### config.mk
export PLATFORM = asap7
export DESIGN_NAME = instruction_fetch
export DESIGN_NICKNAME = d
export VERILOG_FILES = /design/src/rtl/riscv_pkg.sv /design/src/rtl/fetch_fifo.sv /design/src/rtl/instruction_fetch.sv
export SDC_FILE = /design/constraint.sdc
export NUM_CORES = 1
export LEC_CHECK = 0
export BUFFER_PORTS_ARGS = -buffer_cell BUFx2_ASAP7_75t_R
export CAP_MARGIN = 20
export CORE_MARGIN = 1
export CORE_UTILIZATION = 30
export CORNER = TC
export CTS_CLUSTER_DIAMETER = 40
export DETAILED_ROUTE_END_ITERATION = 8
export HOLD_SLACK_MARGIN = 3.0
export PLACE_DENSITY = 0.54
export SLEW_MARGIN = 20
export SYNTH_ARGS = -nofsm -noshare
export SYNTH_HDL_FRONTEND = slang
export SYNTH_SLANG_ARGS = --single-unit
### constraint.sdc
# times in ps, capacitances in fF
create_clock -name clk -period 1100 [get_ports clk]
set_clock_uncertainty 5 [all_clocks]
set_input_delay 165 -clock clk [delete_from_list [all_inputs] [get_ports clk]]
set_output_delay 165 -clock clk [all_outputs]
set_load 5 [all_outputs]
### src/rtl/riscv_pkg.sv
// Shared constants and types for the fetch front end.
// Contents: datapath widths, PC increment, default reset PC, canonical NOP,
// and the fetch-queue entry layout {pc, instr}.
package riscv_pkg;

    localparam int unsigned XLEN    = 32;
    localparam int unsigned INSTR_W = 32;

    localparam logic [XLEN-1:0]    PC_STEP          = 32'd4;
    localparam logic [XLEN-1:0]    DEFAULT_RESET_PC = 32'h0000_0000;
    localparam logic [INSTR_W-1:0] INSTR_NOP        = 32'h0000_0013;

    typedef struct packed {
        logic [XLEN-1:0]    pc;
        logic [INSTR_W-1:0] instr;
    } fetch_entry_t;

    localparam int unsigned FETCH_ENTRY_W = XLEN + INSTR_W;

endpackage

### src/rtl/fetch_fifo.sv
// Synchronous fetch queue.
// Ports:
//   clk, rst     clock and asynchronous active-high reset
//   push, din    write request and data; ignored when full unless popping too
//   pop          read request; ignored when empty
//   flush        empties the queue; overrides push and pop
//   dout         head entry, zero while empty
//   full, empty  occupancy flags
module fetch_fifo
    import riscv_pkg::*;
#(
    parameter int unsigned DEPTH = 2,
    parameter int unsigned WIDTH = FETCH_ENTRY_W
) (
    input  logic             clk,
    input  logic             rst,
    input  logic             push,
    input  logic             pop,
    input  logic             flush,
    input  logic [WIDTH-1:0] din,
    output logic [WIDTH-1:0] dout,
    output logic             full,
    output logic             empty
);

    localparam int unsigned AW = $clog2(DEPTH);
    localparam logic [AW:0] PTR_ONE = 1;

    // Pointers carry one extra wrap bit to tell full from empty.
    logic [AW:0]      wptr_q, wptr_d, rptr_q, rptr_d;
    logic [WIDTH-1:0] mem_q [DEPTH];
    logic [WIDTH-1:0] mem_d [DEPTH];
    logic             do_push, do_pop;

    assign empty   = (wptr_q == rptr_q);
    assign full    = (wptr_q[AW] != rptr_q[AW]) && (wptr_q[AW-1:0] == rptr_q[AW-1:0]);
    assign do_pop  = pop && !empty;
    // Full-and-popping may still write: the freed slot is the one being overwritten.
    assign do_push = push && (!full || do_pop);
    assign dout    = empty ? '0 : mem_q[rptr_q[AW-1:0]];

    always_comb begin
        mem_d  = mem_q;
        wptr_d = wptr_q;
        rptr_d = rptr_q;
        if (flush) begin
            wptr_d = '0;
            rptr_d = '0;
        end else begin
            if (do_push) begin
                mem_d[wptr_q[AW-1:0]] = din;
                wptr_d                = wptr_q + PTR_ONE;
            end
            if (do_pop) begin
                rptr_d = rptr_q + PTR_ONE;
            end
        end
    end

    always_ff @(posedge clk or posedge rst) begin
        if (rst) begin
            wptr_q <= '0;
            rptr_q <= '0;
            for (int i = 0; i < int'(DEPTH); i++) begin
                mem_q[i] <= '0;
            end
        end else begin
            wptr_q <= wptr_d;
            rptr_q <= rptr_d;
            mem_q  <= mem_d;
        end
    end

endmodule

### src/rtl/instruction_fetch.sv
// Fetch stage: owns the PC, reads the combinational instruction memory, queues
// {pc, instr} and hands entries to decode over valid/ready. A redirect flushes
// the queue and restarts fetch at the word-aligned target.
// Ports:
//   clk, rst                     clock and asynchronous active-high reset
//   imem_addr / imem_instr       instruction memory address (= pc) and returned word
//   redirect_valid / redirect_pc restart request and target byte address
//   if_valid / if_ready          decode handshake
//   if_pc / if_instr             head entry presented to decode
//   misaligned_err               pulse the cycle after a redirect with target[1:0] != 0
module instruction_fetch
    import riscv_pkg::*;
#(
    parameter logic [XLEN-1:0] RESET_PC   = DEFAULT_RESET_PC,
    parameter int unsigned     FIFO_DEPTH = 2
) (
    input  logic               clk,
    input  logic               rst,
    output logic [XLEN-1:0]    imem_addr,
    input  logic [INSTR_W-1:0] imem_instr,
    input  logic               redirect_valid,
    input  logic [XLEN-1:0]    redirect_pc,
    output logic               if_valid,
    input  logic               if_ready,
    output logic [XLEN-1:0]    if_pc,
    output logic [INSTR_W-1:0] if_instr,
    output logic               misaligned_err
);

    logic [XLEN-1:0]          pc_q, pc_d;
    logic                     misaligned_err_q, misaligned_err_d;
    logic                     fifo_full, fifo_empty;
    logic                     deq, enq;
    fetch_entry_t             push_entry, head_entry;
    logic [FETCH_ENTRY_W-1:0] fifo_din, fifo_dout;

    assign imem_addr = pc_q;

    // The head is hidden during a redirect so nothing stale is consumed.
    assign if_valid = !fifo_empty && !redirect_valid;
    assign deq      = if_valid && if_ready;
    assign enq      = !redirect_valid && (!fifo_full || deq);

    assign push_entry = '{pc: pc_q, instr: imem_instr};
    assign fifo_din   = push_entry;
    assign head_entry = fifo_dout;
    assign if_pc      = head_entry.pc;
    assign if_instr   = head_entry.instr;

    assign misaligned_err = misaligned_err_q;

    always_comb begin
        pc_d             = pc_q;
        misaligned_err_d = 1'b0;
        if (redirect_valid) begin
            pc_d             = {redirect_pc[XLEN-1:2], 2'b00};
            misaligned_err_d = |redirect_pc[1:0];
        end else if (enq) begin
            pc_d = pc_q + PC_STEP;
        end
    end

    always_ff @(posedge clk or posedge rst) begin
        if (rst) begin
            pc_q             <= RESET_PC;
            misaligned_err_q <= 1'b0;
        end else begin
            pc_q             <= pc_d;
            misaligned_err_q <= misaligned_err_d;
        end
    end

    fetch_fifo #(
        .DEPTH(FIFO_DEPTH),
        .WIDTH(FETCH_ENTRY_W)
    ) u_fetch_fifo (
        .clk  (clk),
        .rst  (rst),
        .push (enq),
        .pop  (deq),
        .flush(redirect_valid),
        .din  (fifo_din),
        .dout (fifo_dout),
        .full (fifo_full),
        .empty(fifo_empty)
    );

endmodule
==> results of run 1 <==
-- layer usage --
metal	track usage, %	routed length [um]	share of wire [%]	vias up
M4	2.48	247	8.3	88
M6	0	0	0	0
M5	1.84	81	2.7	0
M7	0	0	0	-
M3	13.8	1370	46	440
M1	-	-	-	3184
M2	17.8	1260	43	4941
-- metrics by stage --
stage / worst slack (ps) / instances
after global routing: 370 / 1299
after global placement: 454 / 1265
after CTS: 362 / 1296
after floorplan: 498 / 1010
final: 401 / 1299
after detailed placement: 456 / 1265
-- final timing paths --
path / start / to / slack, ps
max: u_fetch_fifo.rptr_q[0]$_DFFE_PP0P_ / if_instr[18] / 401
min: u_fetch_fifo.mem_q[2]$_DFFE_PP0P_ / u_fetch_fifo.mem_q[2]$_DFFE_PP0P_ / 66
max reg2reg: u_fetch_fifo.rptr_q[0]$_DFFE_PP0P_ / u_fetch_fifo.mem_q[7]$_DFFE_PP0P_ / 484
min reg2reg: u_fetch_fifo.mem_q[2]$_DFFE_PP0P_ / u_fetch_fifo.mem_q[2]$_DFFE_PP0P_ / 66
max in group asynchronous: rst / imem_addr[25]$_DFFE_PP0P_ / 803
min in group asynchronous: rst / u_fetch_fifo.mem_q[25]$_DFFE_PP0P_ / 90
-- critical path, delay by kind of cell (launching register included) --
family | cells | cell delay (ps)
buf+inv | 2 | 108
xor+xnor | 1 | 60
compound gates | 1 | 43
simple gates | 1 | 84
flops | 1 | 140
-- registers in the layout, indices dropped and copies added, names as in the netlist --
signal,count
u_fetch_fifo.rptr_q,2
misaligned_err,1
u_fetch_fifo.wptr_q,2
imem_addr,30
u_fetch_fifo.mem_q,124
-- layout make-up --
class,count,area [um^2]
fill,2043,255
sequential,159,60.3
multi-input combinational,525,52.7
timing repair buffer,174,13.9
tie,163,7.13
clock buffer,24,4.45
inverter,99,4.40
tap,148,4.32
clock inverter,7,0.612
-- power groups by stage --
stage	registers (W)	logic (W)	clock network, W
floorplan	0.000299	0.000331	0
global placement	0.000307	0.000408	0
detailed placement	0.000306	0.000409	0
CTS	0.000303	0.000410	0.000156
global route	0.000306	0.000428	0.000161
finish	0.000302	0.000408	0.000153
-- Yosys cell counts (all sizes together) --
| library cell | instances |
|---|---|
| BUF | 64 |
| TIEHI | 1 |
| DFFASRHQN | 159 |
| AO22 | 1 |
| NOR2 | 2 |
| NOR3 | 3 |
| AOI221 | 1 |
| OR4 | 16 |
| OR5 | 7 |
| OAI21 | 8 |
| AND2 | 30 |
| OR3 | 16 |
| AO21 | 27 |
| TIELO | 1 |
| INV | 99 |
| OR2 | 34 |
| AOI21 | 1 |
| OA211 | 65 |
| NAND2 | 156 |
| XNOR2 | 25 |
| AND3 | 7 |
| XOR2 | 1 |
| OA21 | 125 |
-- layout by cell type (no fill, tap or decap), types with 4 or more instances in the layout --
master | synthesis | layout
BUFx2 | 61 | 163
DFFASRHQNx1 | 159 | 159
TIEHIx1 | 1 | 159
NAND2x1 | 156 | 156
OA21x2 | 125 | 125
INVx1 | 99 | 97
OA211x2 | 65 | 65
OR2x2 | 34 | 34
AND2x2 | 30 | 30
AO21x1 | 27 | 27
XNOR2x2 | 25 | 25
BUFx10 | 0 | 18
OR3x1 | 16 | 16
OR4x1 | 10 | 10
OAI21x1 | 8 | 8
BUFx3 | 1 | 8
AND3x1 | 7 | 7
OR5x1 | 7 | 7
OR4x2 | 6 | 6
INVx4 | 0 | 4
TIELOx1 | 1 | 4
-- cells by family (layout without fill, tap and decap cells) --
kind of cell | count (synthesis) | count (layout) | synth area share [%]
AND/OR/NAND/NOR | 271 | 271 | 20.0
AO/OA/AOI/OAI | 228 | 228 | 19.7
buffers and inverters | 163 | 304 | 7.49
flip-flops | 159 | 159 | 49.3
XOR/XNOR | 26 | 26 | 3.41
other | 2 | 163 | 0.0716
==> flow_metrics.tcl, run 1 <==
set metrics [dict create \
    status "finished, final reports clean" \
    cts-buffers-inserted 17 \
    cts_resized 0 \
    grt.overflow.total 0 \
    h-tree-depth 4 \
    syn_to_final_growth_pct 20.9 \
    cp.required_ps 930 \
    p_seq_share_pct 35.0 \
    yosys_register_bits 159 \
    core.rowCount 74 \
    setup_tns_ps 0 \
    slew_viol_final 0 \
    io_buffer_count 161 \
    final_cell_area_um2 148 \
    hp-class "reg -> reg" \
    cp_slowest_cell "DFFASRHQNx1" \
    grt_max_degree 123 \
    finalCritPeriodShare_pct 63.5 \
    slowest_delay_ps 140 \
    synth_largest_area_cell "DFFASRHQNx1" \
    first_global_vias 7668 \
    finalSetupViolCount 0 \
    period_minus_slack_ps 699 \
    start_util_pct 30.4 \
    grt_pass1_wl_um 4410 \
    drv_cap 0 \
    p_sw_w 0.000336 \
    placed_area_um2 142 \
    syn_area_per_cell_um2 0.144 \
    switching_share_pct 39.0 \
    whs_ps 66.3 \
    p_per_area_nw_per_um2 5830 \
    yosysWarningCount 1 \
    seq_area_frac_synth_pct 49.3 \
    critPathLaunchType "register" \
    wirelength_um 2960 \
    power_frac_clock_pct 17.7 \
    clockBufferDepth 2 \
    cts_tree "built" \
    die_y_um 22.2 \
    ios 166 \
    synthCells 849 \
    post-cts-setup-buffers 0 \
    pwr-share-comb_pct 47.3 \
    p_total_w 0.000862 \
    coreArea_um2 402 \
    first_pass_iters 3 \
    die_area_um2 492 \
    worst_skew_pair.late_latency_ps 86 \
    yosysUniqueCellTypes 26 \
    p_leak_nw 99.1 \
    synth.cell_area_um2 122 \
    hold_path_depth 2 \
    cts_root_buf "BUFx4" \
    arrival_ps 529 \
    nets 1207 \
    max_slew.worst_pin.slew_ps 231 \
    ant_nets 0 \
    drt-vias-per-instance 6.66 \
    synth_top_cell_area_share_pct 49.3 \
    holdBufCountCts 0 \
    max_clock_freq_ghz 1.43 \
    peakVddDrop_v 0.00151 \
    track_usage_pct 7.30 \
    hold_viol 0 \
    route.detailed.drc 0 \
    cp-end-kind "primary output" \
    wl_per_cell_um 2.28 \
    slew_headroom_pct 27.7 \
    gp_congestion 0.534 \
    crit_type "reg -> out" \
    rsz0062_at_grt "no" \
    cts_sinks 159 \
    netlist_top_cells_area "DFFASRHQNx1 (49%), NAND2x1 (11%), OA21x2 (10%)" \
    ff2ff_path_depth 7 \
    drt_iter0_drc 160 \
    clkTransAtPathRegs_ps 15 \
    chipWidth_um 22.2 \
    diodes 0 \
    cp_cell_sequence "XNOR2x2 -> NAND2x1 -> BUFx3 -> OA211x2 -> BUFx2" \
    drive_gt1_share_pct 42.8 \
    dp_hpwl_um 1930 \
    num_vias 8653 \
    crit_fanout 41 \
    internal-power_w 0.000526 \
    fin_util_pct 36.7 \
]
(Power assumes the default switching activity.)
==> run 2, diff against run 1 <==
--- a/config.mk
+++ b/config.mk
@@ -13,7 +13,7 @@
 export CTS_CLUSTER_DIAMETER = 40
 export DETAILED_ROUTE_END_ITERATION = 8
 export HOLD_SLACK_MARGIN = 3.0
-export PLACE_DENSITY = 0.54
+export PLACE_DENSITY = 0.55
 export SLEW_MARGIN = 20
 export SYNTH_ARGS = -nofsm -noshare
 export SYNTH_HDL_FRONTEND = slang
==> constraint.sdc (replaced) <==
# times in ps, capacitances in fF
create_clock -name clk -period 618 [get_ports clk]
set_clock_uncertainty 5 [all_clocks]
set_input_delay 92.7 -clock clk [delete_from_list [all_inputs] [get_ports clk]]
set_output_delay 92.7 -clock clk [all_outputs]
set_load 5 [all_outputs]
==> flow_metrics.tcl, run 2 (synthesis results as in run 1) <==
set metrics [dict create \
    status "finished, final reports clean" \
    pwr-share-comb_pct 47.9 \
    die_area_um2 492 \
    track_usage_pct 7.07 \
    nets 1209 \
    diodes 0 \
    arrival_ps 424 \
    num_vias 8616 \
    hold_viol 0 \
    finalCritPeriodShare_pct 84.4 \
    ios 166 \
    max_slew.worst_pin.slew_ps 159 \
    switching_share_pct 39.1 \
    wirelength_um 2850 \
    drt-vias-per-instance 6.63 \
    grt.overflow.total 0 \
    route.detailed.drc 0 \
    die_y_um 22.2 \
    critPathLaunchType "register" \
    setup_tns_ps 0 \
    cp_cell_sequence "BUFx3 -> INVx3 -> BUFx10 -> NAND2x1 -> OA211x2 -> BUFx2" \
    crit_fanout 66 \
    p_seq_share_pct 34.9 \
    top_register "u_fetch_fifo.mem_q" \
    drive_gt1_share_pct 42.9 \
    period_minus_slack_ps 521 \
    cts_resized 0 \
    clkTransAtPathRegs_ps 18 \
    cp_slowest_cell "INVx3" \
    cts_sinks 159 \
    cts_root_buf "BUFx4" \
    gp_congestion 0.539 \
    coreArea_um2 402 \
    grt_max_degree 82 \
    drv_cap 0 \
    slew_headroom_pct 50.4 \
    syn_to_final_growth_pct 20.5 \
    peakVddDrop_v 0.00219 \
    internal-power_w 0.000926 \
    mostFrequentLayoutCells "BUFx2 (163), DFFASRHQNx1 (159), TIEHIx1 (159)" \
    core.rowCount 74 \
    maxUsedRoutingLayer "M5" \
    max_clock_freq_ghz 1.92 \
    start_util_pct 30.4 \
    p_sw_w 0.000594 \
    dr_wl_m3_um 1300 \
    cts-buffers-inserted 17 \
    ant_nets 0 \
    clockBufferDepth 2 \
    dp_hpwl_um 1890 \
    p_leak_nw 98.3 \
    cp.required_ps 520 \
    m2Wirelength_um 1200 \
    slew_viol_final 0 \
    slowest_delay_ps 70 \
    p_per_area_nw_per_um2 10300 \
    hp-class "in -> reg" \
    rsz0062_at_grt "no" \
    worst_skew_pair.late_latency_ps 87 \
    holdBufCountCts 0 \
    cp-end-kind "primary output" \
    cts_tree "built" \
    chipWidth_um 22.2 \
    first_pass_iters 4 \
    power_frac_clock_pct 17.2 \
    largest_reg_flops 124 \
    h-tree-depth 4 \
    wl_per_cell_um 2.19 \
    io_buffer_count 161 \
    drt_iter0_drc 139 \
    finalSetupViolCount 0 \
    first_global_vias 7777 \
    final_common_cell "BUFx2" \
    timing.critical_path.buf_inv 4 \
    cp_top_family "buffers and inverters" \
    setup_ws_ps 96.5 \
    place_ws_ps 186 \
    post-cts-setup-buffers 0 \
    crit_type "reg -> out" \
    routed-wl-m4_um 274 \
    fill_cells 2008 \
    grt_pass1_wl_um 4320 \
    p_total_w 0.00152 \
]
run 2: changes by cell type in the layout (fill, tap and decap cells not counted), sizes merged:
cell	delta
INV	+1
run 2: layout make-up:
cell class                      instances  area (um^2)  share of cell area, %
Sequential cell                       159         60.3                   40.9
Clock inverter                          8        0.685                  0.465
Multi-Input combinational cell        525         52.7                   35.8
Timing Repair Buffer                  176         13.7                   9.29
Tap cell                              148         4.32                   2.93
Clock buffer                           22         4.10                   2.78
Inverter                               99         4.40                   2.99
Tie cell                              163         7.13                   4.84
run 2: stage by stage:
step | hold slack, ps | util [%] | area, um^2 | std cells
6_report | 19.2 | 36.6 | 147 | 1300
5_1_grt | 12.8 | 36.6 | 147 | 1300
4_1_cts | 14.7 | 36.5 | 147 | 1299
3_5_place_dp | 66.1 | 35.3 | 142 | 1269
3_3_place_gp | 66.1 | 35.3 | 142 | 1269
2_1_floorplan | 64.7 | - | 129 | 1010
run 2: power groups by stage:
stage               Sequential, W  Combinational (W)  Clock (W)
detailed placement       0.000539           0.000732          0
global placement         0.000538           0.000732          0
finish                   0.000531           0.000728   0.000261
CTS                      0.000532           0.000736   0.000267
global route             0.000538           0.000765   0.000276
floorplan                0.000533           0.000589          0
run 2: worst paths after layout:
| path | from | slack [ps] | end | depth (start not counted) |
|---|---|---|---|---|
| min reg2reg | imem_addr[5]$_DFFE_PP0P_ | 66 | u_fetch_fifo.mem_q[101]$_DFFE_PP0P_ | 2 |
| max | u_fetch_fifo.rptr_q[0]$_DFFE_PP0P_ | 97 | if_pc[23] | 6 |
| max reg2reg | u_fetch_fifo.rptr_q[0]$_DFFE_PP0P_ | 180 | u_fetch_fifo.mem_q[100]$_DFFE_PP0P_ | 7 |
| max in group asynchronous | rst | 424 | imem_addr[22]$_DFFE_PP0P_ | 4 |
| min | redirect_pc[18] | 19 | imem_addr[18]$_DFFE_PP0P_ | 2 |
| min in group asynchronous | rst | 20 | u_fetch_fifo.mem_q[23]$_DFFE_PP0P_ | 2 |
run 2: metal layers:
metal  global-route usage [%]  vias up
M1                          -     3187
M3                       13.2      453
M6                          0        0
M4                       2.79       88
M7                          0        -
M5                       1.63        0
M2                       17.3     4888
==> run 3, diff against run 2 <==
==> constraint.sdc (replaced) <==
# times in ps, capacitances in fF
create_clock -name clk -period 430 [get_ports clk]
set_clock_uncertainty 5 [all_clocks]
set_input_delay 64.5 -clock clk [delete_from_list [all_inputs] [get_ports clk]]
set_output_delay 64.5 -clock clk [all_outputs]
set_load 5 [all_outputs]
==> flow_metrics.tcl, run 3 (synthesis results as in run 1) <==
set metrics [dict create \
    status "finished, final reports clean" \
    ios 166 \
    hold_viol 0 \
    p_per_area_nw_per_um2 14500 \
    ant_nets 0 \
    h-tree-depth 4 \
    max_slew.worst_pin.slew_ps 202 \
    routed-wl-m4_um 278 \
    largest_reg_flops 124 \
    period_minus_slack_ps 411 \
    route.detailed.drc 0 \
    num_vias 8868 \
    diodes 0 \
    critPathLaunchType "register" \
    grt_pass1_wl_um 4380 \
    nets 1277 \
    clkTransAtPathRegs_ps 19 \
    io_buffer_count 161 \
    chipWidth_um 22.2 \
    place_ws_ps 60.6 \
    critPathMostFrequentCell "BUFx6f" \
    arrival_ps 341 \
    cts-buffers-inserted 17 \
    dp_hpwl_um 1900 \
    top_register "u_fetch_fifo.mem_q" \
    coreArea_um2 402 \
    setup_ws_ps 19.4 \
    drt_iter0_drc 116 \
    placed_area_um2 143 \
    cp-end-kind "primary output" \
    slew_headroom_pct 37.0 \
    p_leak_nw 104 \
    cts_tree "built" \
    hp-class "in -> reg" \
    final_common_cell "BUFx2" \
    slew_viol_final 0 \
    first_global_vias 8197 \
    finalCritPeriodShare_pct 95.5 \
    m2Wirelength_um 1180 \
    setup_tns_ps 0 \
    track_usage_pct 7.09 \
    first_pass_iters 4 \
    dr_wl_m3_um 1320 \
    wirelength_um 2860 \
    final_cell_area_um2 153 \
    peakVddDrop_v 0.00383 \
    worst_skew_pair.late_latency_ps 87 \
    die_y_um 22.2 \
    whs_ps 8.52 \
    drive_gt1_share_pct 46.2 \
    start_util_pct 30.4 \
    timing.critical_path.buf_inv 4 \
    cp_cell_sequence "BUFx6f -> INVx3 -> BUFx6f -> NAND2x1 -> OA211x2 -> BUFx2" \
    finalSetupViolCount 0 \
    core.rowCount 74 \
    slowest_delay_ps 72 \
    gp_congestion 0.525 \
    cp_slowest_cell "DFFASRHQNx1" \
    mostFrequentLayoutCells "BUFx2 (221), DFFASRHQNx1 (159), TIEHIx1 (159)" \
    cts_root_buf "BUFx4" \
    drt-vias-per-instance 6.47 \
    p_total_w 0.00222 \
    drv_cap 0 \
    cts_sinks 159 \
    die_area_um2 492 \
    wl_per_cell_um 2.09 \
    cp.required_ps 361 \
    crit_fanout 54 \
    crit_type "reg -> out" \
    max_clock_freq_ghz 2.44 \
    cp_top_family "buffers and inverters" \
    clockBufferDepth 2 \
    grt_max_degree 67 \
    grt.overflow.total 0 \
    syn_to_final_growth_pct 25.1 \
]
## run 3: changes by cell type in the layout (fill, tap and decap cells not counted), moves of 2 or more
cell	previous run	this run
INVx3	5	3
INVx4	2	5
BUFx10	19	17
BUFx6f	3	9
BUFx2	163	221
BUFx3	10	13
BUFx8	1	4
## run 3: final cells by class
| type | instances | area [um^2] |
|---|---|---|
| Fill cell | 2049 | 250 |
| Tie cell | 163 | 7.13 |
| Clock inverter | 10 | 1.14 |
| Clock buffer | 22 | 4.17 |
| Sequential cell | 159 | 60.3 |
| Timing Repair Buffer | 244 | 18.8 |
| Tap cell | 148 | 4.32 |
| Multi-Input combinational cell | 525 | 52.7 |
| Inverter | 99 | 4.40 |
## run 3: tightest hold or removal path, stage by stage
cell and delay, ps:
BUFx2 15, BUFx2 18, AO21x1 19
## run 3: path summary, 6_finish.rpt
kind	start	to	slack (ps)	cells past startpoint
max reg2reg	u_fetch_fifo.rptr_q[0]$_DFFE_PP0P_	u_fetch_fifo.mem_q[57]$_DFFE_PP0P_	42	7
min in group asynchronous	rst	u_fetch_fifo.mem_q[72]$_DFFE_PP0P_	16	3
max in group asynchronous	rst	imem_addr[25]$_DFFE_PP0P_	276	4
min	redirect_pc[6]	imem_addr[6]$_DFFE_PP0P_	9	3
min reg2reg	u_fetch_fifo.mem_q[4]$_DFFE_PP0P_	u_fetch_fifo.mem_q[4]$_DFFE_PP0P_	66	2
max	u_fetch_fifo.rptr_q[0]$_DFFE_PP0P_	if_instr[18]	19	6
## run 3: through the flow
step	util (%)	std cells
floorplan	-	1010
global placement	35.5	1273
detailed placement	35.5	1273
CTS	37.9	1364
global route	38.0	1370
finish	38.0	1370
## run 3: layer usage
metal	share of wire [%]	vias up	global-route usage, %
M6	0	0	0
M5	2.9	0	1.79
M3	46	467	13.5
M1	-	3325	-
M4	9.7	84	2.87
M7	0	-	0
M2	41	4992	16.7
## run 3: what timing repair did
| action | in CTS | in global routing |
|---|---|---|
| resized for setup | 4 | 4 |
| endpoints found under the setup margin | 61 | 56 |
| pin swaps | 0 | 1 |
| setup buffers | 1 | 3 |
| cloned | 0 | 1 |
| hold endpoints to repair | 59 | 2 |
| hold buffers | 58 | 2 |
## run 3: where the power goes
| group | internal [W] | switching, W |
|---|---|---|
| sequential | 0.000656 | 0.000104 |
| combinational | 0.000487 | 0.000581 |
| clock | 0.000210 | 0.000182 |
| total | 0.00135 | 0.000867 |
